File: src/rtl/rng_pkg.sv
// Shared definitions for the random-word packer.
//   RNG_WORD_W / RNG_FIFO_DEPTH : default word width and FIFO depth
//   pair_e                      : von Neumann pair state
//   vn_decode(a,b)              : returns {keep, bit} for a bit pair
package rng_pkg;

   localparam int RNG_WORD_W     = 8;
   localparam int RNG_FIFO_DEPTH = 4;

   typedef enum logic {
      PAIR_EMPTY = 1'b0,
      PAIR_HALF  = 1'b1
   } pair_e;

   // 01 -> keep 0, 10 -> keep 1, 00/11 -> discard.
   // For an unequal pair the kept bit equals the first bit.
   function automatic logic [1:0] vn_decode(input logic a, input logic b);
      return {a ^ b, a};
   endfunction

endpackage

File: src/rtl/rng_word_fifo.sv
// Synchronous circular FIFO for packed words.
//   clk, rst_n : clock, async active-low reset
//   clear      : synchronous empty, wins over push/pop
//   push, din  : write request and data (ignored when full unless popping)
//   pop        : read request (ignored when empty)
//   dout       : head word (register contents at read pointer)
//   level      : stored word count; full / empty flags
module rng_word_fifo #(
   parameter int W     = 8,
   parameter int DEPTH = 4
) (
   input  logic                       clk,
   input  logic                       rst_n,
   input  logic                       clear,
   input  logic                       push,
   input  logic [W-1:0]               din,
   input  logic                       pop,
   output logic [W-1:0]               dout,
   output logic [$clog2(DEPTH):0]     level,
   output logic                       full,
   output logic                       empty
);

   localparam int AW = $clog2(DEPTH);
   localparam int LW = AW + 1;

   logic [W-1:0]  mem [DEPTH];
   logic [AW-1:0] wr_ptr;
   logic [AW-1:0] rd_ptr;
   logic [LW-1:0] count;
   logic          do_push;
   logic          do_pop;

   assign full    = (count == LW'(DEPTH));
   assign empty   = (count == '0);
   assign do_pop  = pop & ~empty;
   // a full FIFO still takes a word when the head leaves in the same cycle
   assign do_push = push & (~full | do_pop);
   assign dout    = mem[rd_ptr];
   assign level   = count;

   always_ff @(posedge clk or negedge rst_n) begin
      if (!rst_n) begin
         wr_ptr <= '0;
         rd_ptr <= '0;
         count  <= '0;
      end else if (clear) begin
         wr_ptr <= '0;
         rd_ptr <= '0;
         count  <= '0;
      end else begin
         if (do_push) wr_ptr <= wr_ptr + AW'(1);
         if (do_pop)  rd_ptr <= rd_ptr + AW'(1);
         count <= count + LW'(do_push) - LW'(do_pop);
      end
   end

   always_ff @(posedge clk) begin
      if (do_push && !clear) mem[wr_ptr] <= din;
   end

endmodule

File: src/rtl/rnd_word_packer.sv
// Packs a serial random-bit stream (optionally von Neumann debiased) into
// WORD_W-bit words, MSB first, buffered in a FIFO and gated by the health flag.
//   bit_in/bit_valid : serial input bits
//   health_ok        : 1 = health tests passing; 0 wipes buffered data
//   debias_en        : 1 = von Neumann mode, 0 = raw
//   flush            : synchronous clear of buffers and sticky flags
//   word_out/word_valid/word_ready : output handshake (word_out 0 when idle)
//   fifo_level       : stored word count
//   overflow         : sticky, a completed word was dropped
//   health_block     : sticky, a health failure was seen since last flush
module rnd_word_packer
   import rng_pkg::*;
#(
   parameter int WORD_W     = RNG_WORD_W,
   parameter int FIFO_DEPTH = RNG_FIFO_DEPTH
) (
   input  logic                          clk,
   input  logic                          rst_n,
   input  logic                          bit_in,
   input  logic                          bit_valid,
   input  logic                          health_ok,
   input  logic                          debias_en,
   input  logic                          flush,
   output logic [WORD_W-1:0]             word_out,
   output logic                          word_valid,
   input  logic                          word_ready,
   output logic [$clog2(FIFO_DEPTH):0]   fifo_level,
   output logic                          overflow,
   output logic                          health_block
);

   localparam int CNT_W = $clog2(WORD_W);
   localparam int SH_W  = WORD_W - 1;

   pair_e             pair_state;
   logic              pair_bit;
   logic [CNT_W-1:0]  bit_cnt;
   logic [SH_W-1:0]   shreg;      // first WORD_W-1 bits of the word in progress
   logic              debias_q;

   logic              mode_chg;
   logic              offered;
   logic [1:0]        vn;
   logic              acc;
   logic              acc_bit;
   logic              word_done;
   logic              push;
   logic              pop;
   logic              clr;
   logic              full;
   logic              empty;
   logic [WORD_W-1:0] head;

   assign mode_chg = (debias_en != debias_q);
   // a bit arriving on a mode switch is dropped along with the partial state
   assign offered  = bit_valid & health_ok & ~health_block & ~flush & ~mode_chg;
   assign vn       = vn_decode(pair_bit, bit_in);

   always_comb begin
      acc     = 1'b0;
      acc_bit = bit_in;
      if (offered) begin
         if (!debias_en) begin
            acc = 1'b1;
         end else if (pair_state == PAIR_HALF) begin
            acc     = vn[1];
            acc_bit = vn[0];
         end
      end
   end

   assign word_done  = acc & (bit_cnt == CNT_W'(WORD_W - 1));
   assign word_valid = ~empty & ~health_block;
   assign pop        = word_valid & word_ready;
   assign push       = word_done & (~full | pop);
   assign clr        = flush | ~health_ok;
   assign word_out   = word_valid ? head : '0;

   rng_word_fifo #(
      .W     (WORD_W),
      .DEPTH (FIFO_DEPTH)
   ) u_fifo (
      .clk   (clk),
      .rst_n (rst_n),
      .clear (clr),
      .push  (push),
      .din   ({shreg, acc_bit}),
      .pop   (pop),
      .dout  (head),
      .level (fifo_level),
      .full  (full),
      .empty (empty)
   );

   always_ff @(posedge clk or negedge rst_n) begin
      if (!rst_n) begin
         pair_state   <= PAIR_EMPTY;
         pair_bit     <= 1'b0;
         bit_cnt      <= '0;
         shreg        <= '0;
         debias_q     <= 1'b0;
         overflow     <= 1'b0;
         health_block <= 1'b0;
      end else begin
         debias_q <= debias_en;
         if (flush || !health_ok || mode_chg) begin
            pair_state <= PAIR_EMPTY;
            bit_cnt    <= '0;
            shreg      <= '0;
            if (flush) begin
               overflow     <= 1'b0;
               health_block <= ~health_ok;
            end else if (!health_ok) begin
               health_block <= 1'b1;
            end
         end else begin
            if (offered && debias_en) begin
               if (pair_state == PAIR_EMPTY) begin
                  pair_state <= PAIR_HALF;
                  pair_bit   <= bit_in;
               end else begin
                  pair_state <= PAIR_EMPTY;
               end
            end
            if (acc) begin
               shreg   <= SH_W'({shreg, acc_bit});
               bit_cnt <= word_done ? '0 : bit_cnt + CNT_W'(1);
            end
            // dropped word still restarts the packer at bit 0
            if (word_done && full && !pop) overflow <= 1'b1;
         end
      end
   end

endmodule
File: config.mk
export PLATFORM = asap7
export DESIGN_NAME = rnd_word_packer
export DESIGN_NICKNAME = d
export VERILOG_FILES = /design/src/rtl/rng_pkg.sv /design/src/rtl/rng_word_fifo.sv /design/src/rtl/rnd_word_packer.sv
export SDC_FILE = /design/constraint.sdc
export NUM_CORES = 1
export LEC_CHECK = 0
export ABC_AREA = 1
export BUFFER_PORTS_ARGS = -buffer_cell BUFx2_ASAP7_75t_R
export CORE_MARGIN = 3
export CORE_UTILIZATION = 43
export CORNER = WC
export CTS_CLUSTER_DIAMETER = 20
export DETAILED_ROUTE_END_ITERATION = 16
export GPL_TIMING_DRIVEN = 0
export SYNTH_ARGS = -nofsm -noshare
export SYNTH_HDL_FRONTEND = slang
export SYNTH_SLANG_ARGS = --single-unit
File: constraint.sdc
# times in ps, capacitances in fF
create_clock -name clk -period 700 [get_ports clk]
set_clock_uncertainty 10 [all_clocks]
set_input_delay 35 -clock clk [delete_from_list [all_inputs] [get_ports clk]]
set_output_delay 35 -clock clk [all_outputs]
set_load 2 [all_outputs]
==> results of run 1 <==
[metrics by stage]
stage | util | instance area, um2
5_1_grt | 0.519 | 48.0
6_report | 0.519 | 48.0
2_1_floorplan | - | 42.6
3_3_place_gp | 0.500 | 46.1
4_1_cts | 0.519 | 48.0
3_5_place_dp | 0.500 | 46.1
[sequential cells by signal, summed over array words and instances, names as in the netlist]
| register | count |
|---|---|
| u_fifo.mem | 32 |
| pair_bit | 1 |
| u_fifo.rd_ptr | 2 |
| pair_state | 1 |
| u_fifo.wr_ptr | 2 |
| u_fifo.level | 3 |
| debias_q | 1 |
| overflow | 1 |
| health_block | 1 |
| bit_cnt | 3 |
| shreg | 7 |
[critical path: stages, from the launching register on]
cell and delay (ps):
DFFASRHQNx1 139, INVx1 75, BUFx2 71, AO21x1 41, AO21x1 36, AOI21x1 21, BUFx2 40
[metal layers]
metal  global-route usage  routed length [um]  up-vias
M1                      -                   -     1104
M2                 0.0873                 315     1459
M3                 0.0799                 396       89
M4                 0.0115                  49       24
M5                 0.0101                  27        0
M6                      0                   0        0
M7                      0                   0        -
[cell families after synthesis]
group | after synthesis | share of synthesized area
flip-flops | 54 | 0.424
buffers and inverters | 76 | 0.0907
AO/OA/AOI/OAI | 130 | 0.343
adder cells (fa/ha/maj) | 1 | 0.00490
XOR/XNOR | 5 | 0.0196
AND/OR/NAND/NOR | 44 | 0.117
other | 1 | 0.00105
[cells in the final DEF (no fill, tap or decap)]
cell type and count:
NAND2x1 11, OAI22x1 6, NAND2x2 5, AND3x1 4, BUFx2 56, NOR3x1 1
NOR2x2 3, XNOR2x1 1, AOI21x1 12, DFFHQNx1 32, INVx3 2, NOR2x1 10
NAND3x2 2, TIEHIx1 22, AND2x2 6, XOR2x2 3, OAI21x1 70, OR3x1 1
NAND3x1 1, OA21x2 5, XNOR2x2 1, BUFx4 1, FAx1 1, INVx2 1
AO21x1 36, INVx5 1, INVx1 60, AOI211x1 1, DFFASRHQNx1 22
[worst min-delay path by stage]
stage	end	startpoint	cells after the start	slack, ps
floorplan	bit_cnt[0]	rst_n	0	-3
finish	u_fifo.level[0]	flush	5	5
detailed placement	debias_q	debias_en	1	42
CTS	overflow	flush	5	3
global placement	debias_q	debias_en	1	41
global route	debias_q	debias_en	4	2
[power groups by stage]
| stage | clock [uW] | combinational, uW | sequential, uW |
|---|---|---|---|
| 2_1_floorplan | 0 | 4.71 | 62.3 |
| 3_3_place_gp | 0 | 6.53 | 62.4 |
| 3_5_place_dp | 0 | 6.56 | 62.4 |
| 4_1_cts | 33.7 | 7.75 | 60.1 |
| 5_1_grt | 35.2 | 8.23 | 60.2 |
| 6_report | 32.4 | 7.70 | 60.1 |
[area by class of cell]
| class | count | area share |
|---|---|---|
| plain buffers | 14 | 0.0213 |
| clock buffers | 6 | 0.00973 |
| clock inverters | 2 | 0.00365 |
| inverters | 62 | 0.0575 |
| multi-input cells | 180 | 0.420 |
| flip-flops and latches | 54 | 0.369 |
| well taps | 70 | 0.0426 |
| tie cells | 22 | 0.0201 |
| repair buffers | 37 | 0.0562 |
==> flow_metrics.tcl, run 1 <==
set metrics [dict create \
    finalPower_uw 100 \
    post-place-ws_ps 178 \
    initialDrtViolationCount 32 \
    fin_crit_sh 0.797 \
    path_class "reg2out" \
    max_freq_mhz 1790 \
    worst-r2r-cell-count 9 \
    gp_routability_congestion 0.560 \
    nNetsFinal 385 \
    startpoint_of_the_worst_slack_reg_to_reg_timing_path "u_fifo.level[1]" \
    crit-reg2reg-capture "u_fifo.level[2]" \
    detail_route.wirelength_um 788 \
    fillerInstances 490 \
    clock_tree.buffer_depth 2 \
    post-synth-top-area-fraction 0.224 \
    layout-area-overhead-vs-synth_pct 15.1 \
    vdd.ir_drop.worst_mv 0.851 \
    synth_area_per_cell_um2 0.134 \
    globalRouteTotalUtil 0.0392 \
    power_frac_clock 0.324 \
    critPathCapture "word_out[4]" \
    max_slew_headroom 0.448 \
    worstSkewPairLatency_ps 90 \
    wire_per_inst_um 1.76 \
    synthDominantAreaCellType "DFFHQNx1" \
    drt_pass1_iterations 2 \
    fp.dieArea_um2 251 \
    setup.worst_path.end_class "output pin" \
    cts_tree "built" \
    post-route-worst-setup-slack_ps 142 \
    maximum_number_of_pins_on_one_net_before_global_route_repair 23 \
    multi_input_area_um2 20.2 \
    cts_hold_repair.buffers 16 \
    global_route.overflow_total 0 \
    worstPathArrival_ps 513 \
    rsz_0062_raised_after_global_routing "false" \
    timing.hold.worst.class "in2reg" \
    die-height_um 15.8 \
    setup.worst_path.start "u_fifo.rd_ptr[0]" \
    tns_ps 0 \
    combinationalPowerShare 0.077 \
    core.rowCount 35 \
    top_level_ports 22 \
    layout_cell_share_with_drive_strength_beyond_1 0.228 \
    cts_resizes 0 \
    netSwitchingPower_uw 28.2 \
    routed_via_density 5.99 \
    clkTransAtPathRegs_ps 77 \
    portBuffers 21 \
    tightest_slew_ps 177 \
    power-per-cell-area_nw_per_um2 2090 \
    htreeDepth 2 \
    hpwlAfterDp_um 593 \
    detailroute.via_count 2676 \
    maxSlewViolCount 0 \
    crit_path_max_fo 10 \
    hold_slack_ps 4.79 \
    final_hold_viol_count 0 \
    synthFlopType "DFFHQNx1" \
    initial_core_util 0.451 \
    synth-seq-area-share 0.424 \
    yosysWarningCount 1 \
    cts-buffers-inserted 5 \
    synthesis.area_um2 41.7 \
    regArea_um2 17.7 \
    cts.repair_timing.setup_buffer_count 0 \
    p_sw_frac 0.281 \
    cp-start-kind "register" \
    cts_root_buf "BUFx2" \
    leading_cell_type_by_number_of_instances_after_synthesis "OAI21x1" \
    run_status "finished clean" \
    finalCriticalPeriod_ps 558 \
    post-place-cells 423 \
    internal_power_uw 71.5 \
    drt_drc_violations_left 0 \
    postSynthRegisterBits 54 \
    power.sequential.fraction 0.600 \
    final-setup-viol-count 0 \
    cap_violations 0 \
    clock_sink_count 54 \
    synth.top_cells.by_area "DFFHQNx1, DFFASRHQNx1, OAI21x1" \
    data_required_time_of_the_critical_path_ps 655 \
    power.static_leakage_uw 0.547 \
    first_pass_grt_wire_length_mm 1.27 \
    antenna_violating_nets_post_route 0 \
    synth.top_cells.by_count "OAI21x1, INVx1, AO21x1, DFFHQNx1, DFFASRHQNx1" \
    die_x_um 15.8 \
    placeableCoreArea_um2 92.4 \
    antenna_fix_cells 0 \
    postSynthCellCount 311 \
    async_reset_ff_frac 0.407 \
    worst-r2r-setup-slack_ps 179 \
    grt_pass1_vias 2573 \
    final_cells 447 \
    synthDistinctLibCells 27 \
]
Power figures use the tool's default switching activity.
==> run 2, diff against run 1 <==
- ABC_AREA: 1 -> 0
- clock period: 700 -> 460 ps (I/O delays scaled with it)
==> run 2 against run 1 <==
Against the previous run: the flow now finishes with violations (setup timing); clock power rose by 95%; die area is 0.69% lower; critical path depth is 3 higher; area after synthesis down 1.1%; utilization up 1.5 points; non-clock buffer count is 16 higher; global-route usage grew 0.15 points; critical path type is now reg2reg; largest cell class unchanged; highest routed layer unchanged.
==> flow_metrics.tcl, run 2 <==
set metrics [dict create \
    worstPathBufferInverterCount 1 \
    fillerInstances 497 \
    clock_sink_count 54 \
    crit-reg2reg-capture "u_fifo.level[2]" \
    maximum_number_of_pins_on_one_net_before_global_route_repair 23 \
    layout_cell_share_with_drive_strength_beyond_1 0.426 \
    timing.hold.worst.class "in2async" \
    power-per-cell-area_nw_per_um2 3390 \
    vdd.ir_drop.worst_mv 1.82 \
    routed-wl-m4_um 60 \
    synth-seq-area-share 0.429 \
    run_status "complete, but fails checks" \
    final_hold_viol_count 0 \
    nNetsFinal 384 \
    post-synth-top-area-fraction 0.227 \
    globalRouteTotalUtil 0.0406 \
    fp.dieArea_um2 249 \
    initialDrtViolationCount 56 \
    die_x_um 15.8 \
    critical_path.top_delay_family "simple AND/OR/NAND/NOR gates" \
    cts_root_buf "BUFx2" \
    wire_per_inst_um 1.80 \
    portBuffers 21 \
    fin_crit_sh 1.15 \
    data_required_time_of_the_critical_path_ps 513 \
    postLayoutCoreUtil 0.534 \
    crit_path_cell_trace "XNOR2x1 > OR5x1 > OR2x6 > OR3x1 > INVx2 > FAx1 > XNOR2x2 > XNOR2x2 > AND2x2" \
    leading_cell_type_by_number_of_instances_after_synthesis "INVx1" \
    htreeDepth 2 \
    maxSlewViolCount 0 \
    tightest_slew_ps 151 \
    top_level_ports 22 \
    finalPower_uw 166 \
    critical_path.most_common_cell "XNOR2x2" \
    placeableCoreArea_um2 91.9 \
    global_route.overflow_total 0 \
    synthesis.area_um2 41.2 \
    max_stage_delay_ps 117 \
    cts_tree "built" \
    cts-buffers-inserted 5 \
    clkTransAtPathRegs_ps 74 \
    power.static_leakage_uw 0.651 \
    worst-r2r-cell-count 9 \
    layout-area-overhead-vs-synth_pct 19.2 \
    gp_routability_congestion 0.534 \
    hpwlAfterDp_um 575 \
    postSynthCellCount 302 \
    cap_violations 0 \
    largest_reg_flops 32 \
    max_freq_mhz 1880 \
    routed_via_density 6.14 \
    clock_tree.buffer_depth 2 \
    finalInstanceArea_um2 49.1 \
    path_class "reg2reg" \
    synth.top_cells.by_count "INVx1, DFFHQNx1, NAND2x1, AND2x2, AOI21x1" \
    post-route-worst-setup-slack_ps -70.7 \
    dr_wl_m3_um 395 \
    rsz_0062_raised_after_global_routing "true" \
    synthDistinctLibCells 33 \
    grt_pass1_vias 2673 \
    detail_route.wirelength.m2_um 329 \
    async_reset_ff_frac 0.407 \
    max_slew_headroom 0.527 \
    first_pass_grt_wire_length_mm 1.32 \
    largestRegisters "u_fifo.mem x32, shreg x7" \
    violations "setup timing" \
    worst-r2r-setup-slack_ps -71 \
    detail_route.wirelength_um 804 \
    multi_input_area_um2 20.5 \
    core.rowCount 35 \
    cp-start-kind "register" \
    largest-register "u_fifo.mem" \
    postPlaceCellArea_um2 45.8 \
    synthDominantAreaCellType "DFFHQNx1" \
    yosysWarningCount 1 \
    drt_drc_violations_left 0 \
    final-setup-viol-count 36 \
    hold_slack_ps 3.93 \
    antenna_violating_nets_post_route 0 \
    worstPathArrival_ps 584 \
    worstSkewPairLatency_ps 88 \
    layout_common_cells "BUFx2, INVx1, DFFHQNx1" \
    synth_area_per_cell_um2 0.136 \
    postSynthRegisterBits 54 \
    initial_core_util 0.448 \
    drt_pass1_iterations 4 \
    synth.top_cells.by_area "DFFHQNx1, DFFASRHQNx1, AOI21x1" \
    worst_path_max_delay_cell "DFFASRHQNx1" \
    layout_commonest_cell "BUFx2" \
    synthFlopType "DFFHQNx1" \
    regArea_um2 17.7 \
    crit_path_max_fo 2 \
    finalCriticalPeriod_ps 531 \
    post-place-ws_ps -129 \
    die-height_um 15.8 \
    antenna_fix_cells 0 \
    startpoint_of_the_worst_slack_reg_to_reg_timing_path "debias_q" \
    detailroute.via_count 2739 \
    setup.worst_path.end_class "register" \
]
[run 2: changes by cell type in the layout (fill, tap and decap cells not counted), sizes merged, moves of 16 or more]
| cell | delta |
|---|---|
| AO21 | -28 |
| OAI21 | -62 |
| AND2 | +28 |
| INV | -29 |
| BUF | +18 |
| OA211 | +16 |
[run 2: metrics by stage]
step / TNS (ps) / std cells
after floorplan: -196 / 323
after global placement: -456 / 414
after detailed placement: -466 / 414
after CTS: -2109 / 445
after global routing: -1589 / 446
final: -954 / 446
[run 2: repair_timing]
| item | 4_1_cts | 5_1_grt |
|---|---|---|
| gates resized for setup | 16 | 8 |
| cloned | 1 | 0 |
| hold buffers | 16 | 1 |
| setup buffers | 8 | 3 |
| hold endpoints to repair | 38 | 1 |
| pin swaps | 6 | 7 |
| endpoints found under the setup margin | 42 | 55 |
[run 2: report_power, final]
part	switching [uW]	internal (uW)
registers	0.852	90.5
clock network	34.0	29.1
logic	6.22	5.06
[run 2: cell type report]
class | count | area share
multi-input combinational | 190 | 0.417
timing repair buffer | 49 | 0.0751
buffer | 18 | 0.0359
tie | 22 | 0.0196
tap | 70 | 0.0416
sequential | 54 | 0.360
clock buffer | 8 | 0.0193
inverter | 35 | 0.0318
[run 2: layer usage]
| metal | vias to the layer above | track usage | part of all wire |
|---|---|---|---|
| M2 | 1515 | 0.0899 | 0.41 |
| M6 | 0 | 0 | 0 |
| M7 | - | 0 | 0 |
| M1 | 1117 | - | - |
| M3 | 90 | 0.0833 | 0.49 |
| M4 | 17 | 0.0132 | 0.075 |
| M5 | 0 | 0.00993 | 0.024 |
[run 2: kinds of logic after synthesis]
logic type / after synthesis / share of synthesized area
XOR/XNOR: 7 / 0.0276
adder cells (fa/ha/maj): 1 / 0.00496
AND/OR/NAND/NOR: 106 / 0.251
other: 1 / 0.00106
buffers and inverters: 57 / 0.0811
flip-flops: 54 / 0.429
AO/OA/AOI/OAI: 76 / 0.206
[run 2: how the worst max path moves through the flow]
stage,startpoint,slack [ps],end,cells past startpoint
after floorplan,debias_q,-113,u_fifo.level[2],11
after global placement,debias_q,-128,u_fifo.level[2],11
after detailed placement,debias_q,-129,u_fifo.level[2],11
after CTS,debias_q,-87,u_fifo.level[2],10
after global routing,debias_q,-84,u_fifo.level[2],9
final,debias_q,-71,u_fifo.level[2],9
[run 2: worst min-delay path, delay by kind of cell]
family,cells,cell delay (ps)
buffers and inverters,4,142
==> run 3, diff against run 2 <==
- clock period: 460 -> 520 ps (I/O delays scaled with it)
==> run 3 against run 2 <==
Against the previous run: the flow still finishes with violations (setup timing); wire length shrank 0.87%; total power is 12% lower; non-clock buffer count is 6 lower; global-route usage decreased by 0.11 points; sequential share of layout area up 0.84 points; flip-flop and latch count unchanged; first-iteration DRC count shrank 11%; hold slack gained 3.0 ps; die area unchanged; critical path type unchanged.
==> flow_metrics.tcl, run 3 (synthesized netlist as in run 2, its figures left out) <==
set metrics [dict create \
    run_status "complete, but fails checks" \
    violations "setup timing" \
    hold_slack_ps 6.89 \
    layout-area-overhead-vs-synth_pct 16.5 \
    final-setup-viol-count 1 \
    cts_tree "built" \
    timing.hold.worst.class "in2async" \
    layout_cell_share_with_drive_strength_beyond_1 0.405 \
    netSwitchingPower_uw 35.3 \
    detailroute.via_count 2685 \
    antenna_violating_nets_post_route 0 \
    vdd.ir_drop.worst_mv 1.19 \
    cts_root_buf "BUFx2" \
    fin_crit_sh 1.02 \
    first_pass_grt_wire_length_mm 1.27 \
    global_route.overflow_total 0 \
    grt_pass1_vias 2561 \
    maxSlewViolCount 0 \
    data_required_time_of_the_critical_path_ps 573 \
    crit_path_cell_trace "XNOR2x1 > OR5x1 > OR2x6 > OR3x1 > INVx2 > FAx1 > XNOR2x2 > XNOR2x2 > AND2x2" \
    critical_path.most_common_cell "XNOR2x2" \
    largest_reg_flops 32 \
    largestRegisters "u_fifo.mem x32, shreg x7" \
    max_freq_mhz 1880 \
    max_slew_headroom 0.538 \
    gp_routability_congestion 0.531 \
    antenna_fix_cells 0 \
    clkTransAtPathRegs_ps 74 \
    die-height_um 15.8 \
    worst-r2r-setup-slack_ps -11 \
    worstPathArrival_ps 584 \
    internal_power_uw 110 \
    initial_core_util 0.448 \
    cp-start-kind "register" \
    tns_ps -11.2 \
    layout_common_cells "BUFx2, INVx1, DFFHQNx1" \
    p_sw_frac 0.242 \
    max_stage_delay_ps 115 \
    globalRouteTotalUtil 0.0396 \
    nNetsFinal 378 \
    placeableCoreArea_um2 91.9 \
    finalPower_uw 146 \
    initialDrtViolationCount 50 \
    path_class "reg2reg" \
    portBuffers 21 \
    worst-r2r-cell-count 9 \
    final_hold_viol_count 0 \
    hpwlAfterDp_um 574 \
    power.sequential.fraction 0.554 \
    power-per-cell-area_nw_per_um2 3040 \
    cap_violations 0 \
    tightest_slew_ps 148 \
    layout_commonest_cell "BUFx2" \
    post-place-ws_ps -70.2 \
    crit_path_max_fo 2 \
    routed_via_density 6.10 \
    core.rowCount 35 \
    crit-reg2reg-capture "u_fifo.level[2]" \
    drt_drc_violations_left 0 \
    die_x_um 15.8 \
    postLayoutCoreUtil 0.522 \
    clock_sink_count 54 \
    cts-buffers-inserted 5 \
    fp.dieArea_um2 249 \
    rsz_0062_raised_after_global_routing "true" \
    setup.worst_path.end_class "register" \
    top_level_ports 22 \
    finalCriticalPeriod_ps 531 \
    detail_route.wirelength_um 797 \
    worst_path_max_delay_cell "DFFASRHQNx1" \
    clock_tree.buffer_depth 2 \
    wire_per_inst_um 1.81 \
    drt_pass1_iterations 2 \
    combinationalPowerShare 0.069 \
    htreeDepth 2 \
    worstSkewPairLatency_ps 87 \
    power_frac_clock 0.376 \
    largest-register "u_fifo.mem" \
    post-route-worst-setup-slack_ps -11.2 \
    startpoint_of_the_worst_slack_reg_to_reg_timing_path "debias_q" \
    maximum_number_of_pins_on_one_net_before_global_route_repair 23 \
    power.static_leakage_uw 0.620 \
]
[run 3: cell types whose count changed in the layout (fill, tap and decap cells not counted), sizes merged]
cell / delta
BUF: -6
[run 3: power groups by stage]
stage          combinational [uW]  clock [uW]  sequential [uW]
2_1_floorplan                5.66           0             84.0
3_3_place_gp                 8.27           0             84.0
3_5_place_dp                 8.30           0             84.0
4_1_cts                      10.0        56.5             80.9
5_1_grt                      10.7        58.9             81.0
6_report                     10.1        55.0             80.9
[run 3: metal layers]
metal | wire length [um] | GRT usage | up-vias
M1 | - | - | 1106
M6 | 0 | 0 | 0
M2 | 333 | 0.0859 | 1496
M4 | 42 | 0.0139 | 17
M5 | 16 | 0.00833 | 0
M3 | 405 | 0.0827 | 66
M7 | 0 | 0 | -
[run 3: how the worst max path moves through the flow]
stage	startpoint	to	cells past startpoint
floorplan	debias_q	u_fifo.level[2]	11
global placement	debias_q	u_fifo.level[2]	11
detailed placement	debias_q	u_fifo.level[2]	11
CTS	debias_q	u_fifo.level[2]	10
global route	debias_q	u_fifo.level[2]	9
finish	debias_q	u_fifo.level[2]	9
[run 3: area by class of cell]
type / instances / area [um2]
sequential: 54 / 17.7
timing repair buffer: 42 / 3.06
fill: 525 / 43.9
clock buffer: 8 / 0.948
multi-input combinational: 190 / 20.2
tap: 70 / 2.04
tie: 22 / 0.962
buffer: 19 / 1.50
inverter: 35 / 1.56
[run 3: metrics by stage]
step / std cells / cell area [um2]
after floorplan: 323 / 42.2
after global placement: 414 / 45.8
after detailed placement: 414 / 45.8
after CTS: 439 / 48.0
after global routing: 440 / 48.0
final: 440 / 48.0
[run 3: critical path: cells and delay by family (launching register included)]
kind | cells | cell delay (ps)
buffers and inverters | 1 | 18
xor gates and xnor gates | 3 | 134
adders and majority gates | 1 | 32
and+or+nand+nor | 4 | 199
DFF | 1 | 115
[run 3: what timing repair did]
| action | 4_1_cts | 5_1_grt |
|---|---|---|
| resized for setup | 1 | 1 |
| pin swaps | 2 | 6 |
| setup buffers | 3 | 3 |
| hold buffers | 15 | 0 |
| hold endpoints to repair | 37 | 0 |
| endpoints found under the setup margin | 2 | 33 |
